[src/rtl/sat_cfg_pkg.sv]
// Shared configuration for the learnt-clause slot allocator: FSM states,
// default clause-length width, the empty-slot marker and slot-length extraction.
package sat_cfg_pkg;

    localparam int WIDTH_C_LEN_DEF = 4;
    localparam int EMPTY_LEN       = 0;

    // Upper bounds of the padded vector that slot_len() accepts.
    localparam int MAX_SLOTS = 64;
    localparam int MAX_LEN_W = 8;

    typedef enum logic [1:0] {
        IDLE,
        SCAN,
        WRITE,
        DONE
    } state_e;

    // Length of slot idx from a flat vector of len_w-bit fields (len_w <= MAX_LEN_W).
    function automatic logic [MAX_LEN_W-1:0] slot_len(
        input logic [MAX_SLOTS*MAX_LEN_W-1:0] flat,
        input int unsigned                    idx,
        input int unsigned                    len_w
    );
        logic [MAX_SLOTS*MAX_LEN_W-1:0] w_shifted;
        w_shifted = flat >> (idx * len_w);
        return w_shifted[MAX_LEN_W-1:0] & MAX_LEN_W'((32'd1 << len_w) - 32'd1);
    endfunction

endpackage

[src/rtl/len_max_tracker.sv]
// Registered running maximum of clause length with the index where it was seen.
// Strict '>' keeps the lowest index on ties.
module len_max_tracker #(
    parameter int LEN_W = 4,
    parameter int IDX_W = 4
) (
    input  logic             clk,
    input  logic             rst,
    input  logic             i_clr,
    input  logic             i_en,
    input  logic             i_elig,
    input  logic [LEN_W-1:0] i_len,
    input  logic [IDX_W-1:0] i_idx,
    output logic [LEN_W-1:0] o_best_len,
    output logic [IDX_W-1:0] o_best_idx,
    output logic             o_best_vld
);

    logic [LEN_W-1:0] r_best_len;
    logic [IDX_W-1:0] r_best_idx;
    logic             r_best_vld;

    // NOTE: sequential state uses non-blocking assignments so every register
    // samples the pre-edge values, independent of statement order.
    always_ff @(posedge clk or negedge rst) begin
        if (!rst) begin
            r_best_len <= '0;
            r_best_idx <= '0;
            r_best_vld <= 1'b0;
        end else if (i_clr) begin
            r_best_len <= '0;
            r_best_idx <= '0;
            r_best_vld <= 1'b0;
        end else if (i_en && i_elig && (!r_best_vld || (i_len > r_best_len))) begin
            r_best_len <= i_len;
            r_best_idx <= i_idx;
            r_best_vld <= 1'b1;
        end
    end

    assign o_best_len = r_best_len;
    assign o_best_idx = r_best_idx;
    assign o_best_vld = r_best_vld;

endmodule

[src/rtl/learntc_slot_alloc.sv]
// Learnt-clause slot allocator: passes controller write enables through in IDLE and,
// on an add request, scans the learnt region and issues one one-hot write.
// Optional macro LEARNTC_LOCK_EN excludes locked (reason) slots from replacement.
module learntc_slot_alloc
    import sat_cfg_pkg::*;
#(
    parameter int NUM_CLAUSES = 16,
    parameter int NUM_ORIGIN  = 8,
    parameter int WIDTH_C_LEN = WIDTH_C_LEN_DEF
) (
    input  logic                               clk,
    input  logic                               rst,
    input  logic [NUM_CLAUSES-1:0]             wr_i,
    output logic [NUM_CLAUSES-1:0]             wr_o,
    input  logic [NUM_CLAUSES*WIDTH_C_LEN-1:0] clause_len_i,
    input  logic                               add_req_i,
    input  logic [WIDTH_C_LEN-1:0]             add_len_i,
    output logic                               add_ack_o,
    output logic                               add_rej_o,
    output logic [$clog2(NUM_CLAUSES)-1:0]     add_idx_o,
    output logic                               replaced_o,
    output logic                               busy_o,
    input  logic [NUM_CLAUSES-1:0]             locked_i
);

    localparam int IDX_W      = $clog2(NUM_CLAUSES);
    localparam int NUM_LEARNT = NUM_CLAUSES - NUM_ORIGIN;
    localparam int FLAT_W     = MAX_SLOTS * MAX_LEN_W;

    state_e                  r_state;
    logic [IDX_W-1:0]        r_ptr;
    logic [IDX_W-1:0]        r_tgt_idx;
    logic [WIDTH_C_LEN-1:0]  r_add_len;
    logic                    r_empty_found;
    logic                    r_scan_end;
    logic [NUM_CLAUSES-1:0]  r_wr;
    logic                    r_ack;
    logic                    r_rej;
    logic [IDX_W-1:0]        r_idx;
    logic                    r_replaced;
    logic                    r_busy;

    logic [FLAT_W-1:0]       w_len_flat;
    logic [WIDTH_C_LEN-1:0]  w_cur_len;
    logic                    w_slot_empty;
    logic                    w_elig;
    logic                    w_trk_clr;
    logic                    w_trk_en;
    logic [WIDTH_C_LEN-1:0]  w_best_len;
    logic [IDX_W-1:0]        w_best_idx;
    logic                    w_best_vld;

    assign w_len_flat   = FLAT_W'(clause_len_i);
    assign w_cur_len    = WIDTH_C_LEN'(slot_len(w_len_flat, 32'(r_ptr), WIDTH_C_LEN));
    assign w_slot_empty = (w_cur_len == WIDTH_C_LEN'(EMPTY_LEN));

`ifdef LEARNTC_LOCK_EN
    assign w_elig = ~locked_i[r_ptr];
`else
    // locked_i is read but has no influence in this build.
    assign w_elig = ~(|(locked_i & '0));
`endif

    assign w_trk_clr = (r_state == IDLE) && add_req_i;
    assign w_trk_en  = (r_state == SCAN) && !r_scan_end && !w_slot_empty;

    len_max_tracker #(
        .LEN_W (WIDTH_C_LEN),
        .IDX_W (IDX_W)
    ) u_tracker (
        .clk        (clk),
        .rst        (rst),
        .i_clr      (w_trk_clr),
        .i_en       (w_trk_en),
        .i_elig     (w_elig),
        .i_len      (w_cur_len),
        .i_idx      (r_ptr),
        .o_best_len (w_best_len),
        .o_best_idx (w_best_idx),
        .o_best_vld (w_best_vld)
    );

    // The last slot's contribution lands in the tracker one cycle later, so a full
    // scan spends one extra SCAN cycle (r_scan_end) judging the final maximum.
    always_ff @(posedge clk or negedge rst) begin
        if (!rst) begin
            r_state       <= IDLE;
            r_ptr         <= '0;
            r_tgt_idx     <= '0;
            r_add_len     <= '0;
            r_empty_found <= 1'b0;
            r_scan_end    <= 1'b0;
            r_wr          <= '0;
            r_ack         <= 1'b0;
            r_rej         <= 1'b0;
            r_idx         <= '0;
            r_replaced    <= 1'b0;
            r_busy        <= 1'b0;
        end else begin
            case (r_state)
                IDLE: begin
                    if (add_req_i) begin
                        r_add_len     <= add_len_i;
                        r_ptr         <= IDX_W'(NUM_ORIGIN);
                        r_empty_found <= 1'b0;
                        r_scan_end    <= 1'b0;
                        r_busy        <= 1'b1;
                        r_state       <= SCAN;
                    end
                end
                SCAN: begin
                    if (r_scan_end) begin
                        if (w_best_vld && (r_add_len < w_best_len)) begin
                            r_tgt_idx <= w_best_idx;
                            r_wr      <= NUM_CLAUSES'(1) << w_best_idx;
                            r_state   <= WRITE;
                        end else begin
                            r_ack      <= 1'b1;
                            r_rej      <= 1'b1;
                            r_replaced <= 1'b0;
                            r_state    <= DONE;
                        end
                    end else if (w_slot_empty) begin
                        r_tgt_idx     <= r_ptr;
                        r_empty_found <= 1'b1;
                        r_wr          <= NUM_CLAUSES'(1) << r_ptr;
                        r_state       <= WRITE;
                    end else if (r_ptr == IDX_W'(NUM_CLAUSES - 1)) begin
                        r_scan_end <= 1'b1;
                    end else begin
                        r_ptr <= r_ptr + 1'b1;
                    end
                end
                WRITE: begin
                    r_wr       <= '0;
                    r_ack      <= 1'b1;
                    r_rej      <= 1'b0;
                    r_idx      <= r_tgt_idx;
                    r_replaced <= ~r_empty_found;
                    r_state    <= DONE;
                end
                DONE: begin
                    r_ack   <= 1'b0;
                    r_busy  <= 1'b0;
                    r_state <= IDLE;
                end
                default: r_state <= IDLE;
            endcase
        end
    end

    assign wr_o       = (r_state == IDLE) ? wr_i : r_wr;
    assign add_ack_o  = r_ack;
    assign add_rej_o  = r_rej;
    assign add_idx_o  = r_idx;
    assign replaced_o = r_replaced;
    assign busy_o     = r_busy;

    initial assert (NUM_LEARNT >= 1);

endmodule

[config.mk]
export PLATFORM = ihp-sg13g2
export DESIGN_NAME = learntc_slot_alloc
export DESIGN_NICKNAME = d
export VERILOG_FILES = /design/src/rtl/sat_cfg_pkg.sv /design/src/rtl/len_max_tracker.sv /design/src/rtl/learntc_slot_alloc.sv
export SDC_FILE = /design/constraint.sdc
export NUM_CORES = 1
export LEC_CHECK = 0
export ABC_AREA = 0
export BUFFER_PORTS_ARGS = -buffer_cell sg13g2_buf_4
export CORE_MARGIN = 20
export CORE_UTILIZATION = 57
export CTS_BUF_LIST = sg13g2_buf_4 sg13g2_buf_8 sg13g2_buf_16
export CTS_CLUSTER_DIAMETER = 60
export DETAILED_ROUTE_END_ITERATION = 10
export GPL_TIMING_DRIVEN = 0
export MAX_ROUTING_LAYER = Metal4
export PLACE_DENSITY_LB_ADDON = 0.2
export SLEW_MARGIN = 20
export SYNTH_ARGS = -nofsm -noshare
export SYNTH_HDL_FRONTEND = slang
export SYNTH_SLANG_ARGS = --single-unit
export TNS_END_PERCENT = 50
[constraint.sdc]
create_clock -name clk -period 3.9 [get_ports clk]
set_clock_uncertainty 0.1 [all_clocks]
set_input_delay 0.39 -clock clk [delete_from_list [all_inputs] [get_ports clk]]
set_output_delay 0.39 -clock clk [all_outputs]
set_load 0.01 [all_outputs]
==> results.py, run 1 <==
metrics = {
    "routing": {
        "drt_iter0_drc": 250,
        "drc": 0,
        "metal4_length_um": 599,
        "top_layer": "Metal4",
        "routedWlPerCell_um": 29.09,
        "dr.pass1.iters": 4,
        "wl_metal3_um": 5834,
        "drt-total-wl_um": 14430,
        "ant_nets": 0,
        "viasPerCell": 6.085,
        "vias": 3018,
        "metal2_length_um": 7998,
    },
    "floorplan": {
        "fp.dieH_um": 143.4,
        "die_area_um2": 20570,
        "ios": 127,
        "rows": 26,
        "tap_cells": 0,
        "start_util_pct": 60.09,
        "die_width_um": 143.4,
        "core_um2": 10140,
    },
    "job": {
        "maxCapViolations": 0,
    },
    "timing": {
        "setup_viol": 0,
        "setup_tns_ps": 0,
        "max_freq_mhz": 382.8,
        "timing.hold.ws_ps": 216.7,
        "min_period_over_period_pct": 66.99,
        "fin_crit_ps": 2612,
        "tightest_slew_ps": 326.7,
        "drv_fanout": 0,
        "maxSlewHeadroom_pct": 86.97,
        "rsz0062_at_grt": "false",
        "hold_violations": 0,
        "report.final.slew_viol_count": 0,
    },
    "power": {
        "power_density_nw_per_um2": 320.4,
        "power.leakage_nw": 202.7,
        "ir_drop_mv": 2.442,
    },
    "logic_synthesis": {
        "synth_top_flop_cell": "dfrbpq_1",
        "ys_ff_latch": 49,
        "yosys_warnings": 1,
        "synth.top_cell.area_share_pct": 39.39,
        "syn-num-nets": 447,
        "syn_inst": 344,
        "netlist_area_um2": 6095,
        "avgSynthCellArea_um2": 17.72,
        "yosysTopAreaCell": "dfrbpq_1",
        "synth.most_common_cell": "mux2_1",
        "synthTopCellsByArea": "dfrbpq_1 39%, mux2_1 19%, mux4_1 5.6%",
        "yosysUniqueCellTypes": 33,
        "synth_commonest_cells": "63 x mux2_1, 49 x dfrbpq_1, 36 x nor2_1, 25 x and2_1, 23 x o21ai_1",
        "yosysSeqAreaShare_pct": 39.39,
    },
    "cells_and_area": {
        "num_antenna_cells": 0,
        "drive_above_1_share_pct": 28.23,
        "fillerInstances": 420,
        "fin_nets": 594,
        "area_growth_pct": 31.94,
    },
    "critical_path": {
        "cp.required_ps": 3920,
        "path_cells": "buf_8 > buf_1 > buf_4 > buf_1 > nand3b_1 > a21oi_1 > nor3_1 > a22oi_1 > and4_1 > buf_8 > o21ai_1 > nor2_2 > buf_8 > buf_1 > mux2_1",
        "path_delay_family": "buffers and inverters",
        "worstPathMaxFanout": 8,
        "critPathKind": "flip-flop to flip-flop",
        "end_kind": "flip-flop",
        "crit_arrival_ps": 2630,
        "cp_slowest_cell": "dfrbpq_1",
        "startpoint_type": "flip-flop",
        "timing.critical_path.buf_inv": 7,
        "critical-path-max-stage-delay_ps": 240,
    },
    "grt": {
        "grt_use_total_pct": 13.64,
        "grt_max_degree": 9,
        "first_global_vias": 3049,
        "grt_pass1_wl_um": 22020,
        "grt_overflow_total": 0,
        "antenna_found_initial": 0,
    },
    "outcome": {
        "status": "finished, final reports clean",
    },
    "clock_tree": {
        "cts_hold_buf": 0,
        "htreeDepth": 3,
        "cts_setup_buffers": 0,
        "clk_pin_slew_worst_paths_ps": 50,
        "clkLatencyLatePin_ps": 240,
        "cts_tree": "built",
        "cts.root.buffer_cell": "buf_4",
        "cts_sinks": 49,
        "cts_resized": 0,
        "numCtsBuffers": 9,
        "clockBufferDepth": 2,
    },
    "place": {
        "place_congestion": 0.7461,
        "port_buffers": 109,
        "dp_hpwl_um": 12280,
    },
    "min_path": {
        "hp-class": "flip-flop to flip-flop",
    },
}
area by class of cell:
type                            instances  area [um^2]  share of cell area [%]
Inverter                               21        121.6                   1.512
Clock buffer                            9        130.6                   1.625
Multi-Input combinational cell        250         3124                   38.85
Sequential cell                        49         2400                   29.85
Timing Repair Buffer                  136         1778                   22.11
Buffer                                 24        448.2                   5.573
Clock inverter                          7        38.10                  0.4738
path summary, 6_finish.rpt:
check,end,slack [ps],startpoint,cells after the start
min in group asynchronous,r_wr[1],410,rst,2
min,add_rej_o,220,add_rej_o,2
max in group asynchronous,r_wr[9],2760,rst,4
min reg2reg,add_rej_o,220,add_rej_o,2
max reg2reg,r_wr[8],1290,r_ptr[1],15
max,r_wr[8],1290,r_ptr[1],15
worst min-delay path, stage by stage, from the launching register on:
cell	delay (ps)
dfrbpq_1	200
nand2_1	50
o21ai_1	40
state kept, by name, indices dropped and copies added, names as in the netlist:
signal,flops
u_tracker.o_best_len,4
busy_o,1
r_ptr,4
r_scan_end,1
r_state,2
replaced_o,1
add_rej_o,1
r_tgt_idx,4
u_tracker.o_best_vld,1
u_tracker.o_best_idx,4
add_ack_o,1
r_empty_found,1
r_add_len,4
add_idx_o,4
r_wr,16
report_power, final:
group / total [W] / internal (W) / switching [W]
sequential: 0.00101 / 0.000934 / 0.0000751
combinational: 0.00136 / 0.000761 / 0.000602
clock: 0.000204 / 0.0000905 / 0.000113
total: 0.00258 / 0.00179 / 0.000790
metal layers:
layer | up-vias | global-route usage, %
Metal1 | 1563 | -
Metal2 | 1347 | 26.90
Metal3 | 108 | 13.73
Metal4 | 0 | 0.2529
Metal5 | - | -
per-stage QoR:
step | std cells | utilization [%] | cell area [um^2] | setup WS [ps] | power [W]
floorplan | 344 | - | 6095 | 2133 | 0.001956
global placement | 453 | 75.69 | 7677 | 1938 | 0.002288
detailed placement | 480 | 77.62 | 7873 | 1305 | 0.002378
CTS | 496 | 79.28 | 8041 | 1287 | 0.002581
global route | 496 | 79.28 | 8041 | 1129 | 0.002709
finish | 496 | 79.28 | 8041 | 1288 | 0.002576
logic make-up after synthesis:
| logic type | synth area share (%) |
|---|---|
| buffers and inverters | 9.349 |
| AO/OA/AOI/OAI | 9.282 |
| flip-flops | 39.39 |
| AND/OR/NAND/NOR | 17.60 |
| multiplexers | 24.38 |
cells in the final DEF, fill, tap and decap left out, types with 12 or more instances in the layout:
master,n
and2_1,25
o21ai_1,23
inv_1,26
nor3_1,13
mux2_1,63
a21oi_1,16
a22oi_1,12
nor2_1,36
nand2_1,14
dfrbpq_1,49
buf_1,36
buf_4,122
(Power assumes the default switching activity.)
==> inputs of run 2 (changes only) <==
- CORE_UTILIZATION: 57 -> 47
- clock period: 3.9 -> 2.35 ns (I/O delays scaled with it)
==> run 2 against run 1 <==
Compared with the run above:
- register-to-register slack worse by 1200 ps
- sequential power is 65% higher
- worst setup slack lost 1200 ps
- combinational power increased by 65%
- count of clock-buffer cells in the layout did not move
- fmax increased by 17%
- first-iteration DRC count is 35% lower
- cell area grew 0.25%
- critical endpoint is now r_wr[3]
- largest cell class unchanged
==> results.py, run 2 (synthesized netlist as in run 1, its figures left out) <==
metrics = {
    "floorplan": {
        "die_width_um": 153.9,
        "rows": 29,
        "ios": 127,
        "die_area_um2": 23680,
        "start_util_pct": 49.08,
        "tap_cells": 0,
        "core_um2": 12420,
        "fp.dieH_um": 153.9,
    },
    "place": {
        "place_congestion": 0.7688,
        "dpl_cell_area_um2": 7865,
        "port_buffers": 109,
        "dp_hpwl_um": 11810,
    },
    "cells_and_area": {
        "area_growth_pct": 32.27,
        "largest_register_ffs": 16,
        "design_area_um2": 8061,
        "drive_above_1_share_pct": 29.58,
        "seq_area_um2": 2400,
        "final_common_cell": "buf_4",
        "num_antenna_cells": 0,
        "fillerInstances": 605,
        "layout_common_cells": "122 x buf_4, 63 x mux2_1, 49 x dfrbpq_1",
        "fin_nets": 595,
        "multiInputGateArea_um2": 3124,
        "top_register": "r_wr",
    },
    "critical_path": {
        "cp.required_ps": 2370,
        "path_cells": "buf_16 > buf_16 > buf_2 > mux4_1 > mux2_1 > a22oi_1 > and4_1 > buf_8 > o21ai_1 > nor2_2 > buf_8 > buf_2 > mux2_1",
        "path_delay_family": "buffers and inverters",
        "timing.critical_path.buf_inv": 6,
        "r2r_setup_slack_ps": 120,
        "r2r_start": "r_ptr[2]",
        "critPathKind": "flip-flop to flip-flop",
        "crit_arrival_ps": 2250,
        "rr_endpoint": "r_wr[3]",
        "end_kind": "flip-flop",
        "ff2ff_path_depth": 13,
        "cp_slowest_cell": "mux4_1",
        "critical-path-max-stage-delay_ps": 270,
        "startpoint_type": "flip-flop",
        "worstPathMaxFanout": 8,
    },
    "clock_tree": {
        "cts_sinks": 49,
        "cts.root.buffer_cell": "buf_4",
        "numCtsBuffers": 9,
        "htreeDepth": 3,
        "cts_tree": "built",
        "clkLatencyLatePin_ps": 240,
        "clockBufferDepth": 2,
        "clk_pin_slew_worst_paths_ps": 50,
    },
    "timing": {
        "setup_viol": 0,
        "max_freq_mhz": 448.2,
        "tightest_slew_ps": 311.0,
        "fin_crit_ps": 2231,
        "maxSlewHeadroom_pct": 87.60,
        "min_period_over_period_pct": 94.94,
        "hold_violations": 0,
        "timing.hold.ws_ps": 85.60,
        "drv_fanout": 0,
        "report.final.slew_viol_count": 0,
        "rsz0062_at_grt": "false",
    },
    "routing": {
        "dr.pass1.iters": 4,
        "routedWlPerCell_um": 28.52,
        "drc": 0,
        "ant_nets": 0,
        "vias": 2954,
        "viasPerCell": 5.944,
        "drt_iter0_drc": 163,
        "drt-total-wl_um": 14180,
    },
    "power": {
        "ir_drop_mv": 7.698,
        "power_density_nw_per_um2": 528.9,
        "power.leakage_nw": 340.2,
    },
    "grt": {
        "grt_use_total_pct": 11.41,
        "grt_max_degree": 9,
        "first_global_vias": 3142,
        "grt_overflow_total": 0,
        "antenna_found_initial": 0,
        "grt_pass1_wl_um": 21720,
    },
    "min_path": {
        "holdPathStages": 2,
        "hp-start": "add_len_i[2]",
        "hp-class": "input port to flip-flop",
        "min_to": "r_add_len[2]",
    },
    "job": {
        "maxCapViolations": 0,
    },
    "outcome": {
        "status": "finished, final reports clean",
    },
}
==> run 2: changes by cell type in the layout (fill, tap and decap cells not counted), sizes merged <==
cell  delta
buf      +1
==> run 2: stage by stage <==
step / cells / util, % / power [W] / setup TNS [ps] / setup WS (ps)
floorplan: 344 / - / 0.003247 / 0 / 582.5
global placement: 453 / 61.82 / 0.003807 / 0 / 399.2
detailed placement: 479 / 63.34 / 0.003915 / -2610 / -176.8
CTS: 495 / 64.79 / 0.004272 / 0 / 19.63
global route: 497 / 64.92 / 0.004504 / 0 / 0.6439
finish: 497 / 64.92 / 0.004263 / 0 / 118.9
==> run 2: area by class of cell <==
class,count,area share [%]
Multi-Input combinational cell,250,38.76
Sequential cell,49,29.78
Timing Repair Buffer,137,22.30
Clock buffer,9,1.621
Buffer,24,5.559
Inverter,21,1.508
Clock inverter,7,0.4727
==> run 2: power by group <==
group | internal (W) | switching (W) | total, W
combinational | 0.00128 | 0.000967 | 0.00225
clock | 0.000150 | 0.000191 | 0.000342
sequential | 0.00155 | 0.000122 | 0.00167
==> run 2: per-layer routing <==
metal	GRT usage (%)	up-vias	wire (um)
Metal4	0.1162	0	515
Metal2	19.48	1328	6812
Metal1	-	1555	-
Metal3	13.86	71	6849
Metal5	-	-	0
==> run 2: timing repair <==
item,CTS,global route
resized for setup,6,1
cloned,0,0
endpoints found under the setup margin,16,25
hold buffers,0,0
setup buffers,0,2
pin swaps,0,2
==> run 2: worst max-delay path by stage <==
stage                   from      endpoint  slack [ps]  cells after the start
floorplan           r_ptr[2]  r_tgt_idx[0]         580                     11
global placement    r_ptr[2]       r_wr[7]         400                     11
detailed placement  r_ptr[2]       r_wr[6]        -180                     13
CTS                 r_ptr[0]       r_wr[7]          20                     15
global route        r_ptr[2]       r_wr[3]         0.6                     13
finish              r_ptr[2]       r_wr[3]         120                     13
==> inputs of run 3 (changes only) <==
- REMOVE_ABC_BUFFERS: default -> 1
==> run 3 against run 2 <==
Compared with the run above:
- clock power down 1%
- fmax grew 0.66%
- critical path depth down 1
- global-route usage shrank 0.24 points
- worst hold slack worse by 3.5 ps
- final cell count is 1.6% lower
- power is 5.0% lower
- combinational power down 9.8%
- register-to-register slack about the same
- largest power group unchanged
- highest routed layer unchanged
==> results.py, run 3 (synthesized netlist as in run 1, its figures left out) <==
metrics = {
    "job": {
        "maxCapViolations": 0,
    },
    "routing": {
        "ant_nets": 0,
        "drt_iter0_drc": 142,
        "vias": 2910,
        "drc": 0,
        "dr.pass1.iters": 4,
        "viasPerCell": 5.951,
        "routedWlPerCell_um": 28.20,
        "drt-total-wl_um": 13790,
    },
    "floorplan": {
        "start_util_pct": 49.08,
        "ios": 127,
        "rows": 29,
        "die_width_um": 153.9,
        "tap_cells": 0,
        "die_area_um2": 23680,
        "fp.dieH_um": 153.9,
        "core_um2": 12420,
    },
    "clock_tree": {
        "cts_sinks": 49,
        "cts_hold_buf": 0,
        "clkLatencyLatePin_ps": 240,
        "numCtsBuffers": 9,
        "htreeDepth": 3,
        "cts_tree": "built",
        "clk_pin_slew_worst_paths_ps": 50,
        "clockBufferDepth": 2,
        "cts.root.buffer_cell": "buf_4",
    },
    "timing": {
        "tightest_slew_ps": 302.7,
        "fin_crit_ps": 2216,
        "report.final.slew_viol_count": 0,
        "max_freq_mhz": 451.2,
        "setup_viol": 0,
        "rsz0062_at_grt": "false",
        "drv_fanout": 0,
        "min_period_over_period_pct": 94.32,
        "hold_violations": 0,
        "maxSlewHeadroom_pct": 87.93,
    },
    "power": {
        "p_seq_share_pct": 41.6,
        "p_comb_share_pct": 50.0,
        "power_density_nw_per_um2": 521.4,
        "pwr-share-clk_pct": 8.3,
        "p_sw_w": 0.001235,
        "ir_drop_mv": 6.243,
        "power_w": 0.004051,
        "power.leakage_nw": 350.7,
        "cell_internal_pwr_w": 0.002816,
        "sw_frac_of_total_pct": 30.48,
    },
    "critical_path": {
        "ff2ff_path_depth": 12,
        "startpoint_type": "flip-flop",
        "worstPathMaxFanout": 8,
        "cp.required_ps": 2370,
        "r2r_setup_slack_ps": 130,
        "critPathKind": "flip-flop to flip-flop",
        "crit_arrival_ps": 2230,
        "end_kind": "flip-flop",
    },
    "cells_and_area": {
        "final_util_pct": 62.57,
        "area_growth_pct": 27.48,
        "largest_register_ffs": 16,
        "fin_nets": 587,
        "layout_common_cells": "124 x buf_4, 63 x mux2_1, 49 x dfrbpq_1",
        "drive_above_1_share_pct": 27.81,
        "final_common_cell": "buf_4",
        "top_register": "r_wr",
        "num_antenna_cells": 0,
    },
    "grt": {
        "first_global_vias": 3122,
        "grt_use_total_pct": 11.17,
        "grt_max_degree": 9,
        "antenna_found_initial": 0,
        "grt_overflow_total": 0,
        "grt_pass1_wl_um": 21340,
    },
    "outcome": {
        "status": "finished, final reports clean",
    },
    "place": {
        "port_buffers": 110,
        "place_congestion": 0.7794,
        "dp_hpwl_um": 11430,
    },
    "min_path": {
        "hp-class": "input port to flip-flop",
        "holdPathStages": 2,
    },
}
[run 3: changes by cell type in the layout (fill, tap and decap cells not counted), moves of 2 or more]
cell    change
buf_4       +2
buf_16      -3
buf_8       -8
buf_2       -3
buf_1       +4
[run 3: path summary, 6_finish.rpt]
check                              start                   end
min reg2reg                r_empty_found         r_empty_found
min in group asynchronous            rst  u_tracker.o_best_vld
max in group asynchronous            rst            r_scan_end
max                             r_ptr[1]               r_wr[4]
min                         add_len_i[2]          r_add_len[2]
max reg2reg                     r_ptr[1]               r_wr[4]
[run 3: critical path, cell delays in order (launching register included)]
cell and delay (ps):
dfrbpq_1 190, buf_1 130, buf_2 150, buf_2 150
mux2_1 180, nor2_1 60, o21ai_1 70, a22oi_1 170
and4_2 270, o21ai_1 110, nor2_2 170, buf_4 180
mux2_1 170
[run 3: layout make-up]
class	count	area, um^2
Fill cell	635	4648
Multi-Input combinational cell	250	3126
Inverter	21	121.6
Clock buffer	9	130.6
Clock inverter	7	38.10
Timing Repair Buffer	153	1952
Sequential cell	49	2400
[run 3: per-stage QoR]
step                      worst slack, ps  setup TNS (ps)  hold slack [ps]  std cells  instance area [um^2]
after floorplan                     38.63               0            177.5        320                  5646
after global placement             -412.9           -9561            193.1        430                  7243
after detailed placement           -229.6           -4888            195.6        467                  7512
after CTS                           11.76               0            70.48        485                  7728
after global routing                8.152               0            57.72        489                  7769
final                               133.6               0            82.12        489                  7769
[run 3: power by group through the flow]
stage               Sequential, W  Combinational (W)  Clock (W)
finish                    0.00169            0.00203   0.000338
global route              0.00171            0.00220   0.000373
CTS                       0.00169            0.00201   0.000344
detailed placement        0.00170            0.00196          0
global placement          0.00183            0.00175          0
floorplan                 0.00176            0.00125          0
[run 3: timing repair]
item                       CTS  global route
setup buffers                2             5
setup endpoints to repair   23            16
hold endpoints to repair     0             0
gates resized for setup     10             3
pin swaps                    2             2
[run 3: per-layer routing]
metal / up-vias / GRT usage [%] / routed length (um)
Metal1: 1538 / - / -
Metal5: - / - / 0
Metal4: 0 / 0.03872 / 300
Metal3: 59 / 13.73 / 6865
Metal2: 1313 / 18.94 / 6623
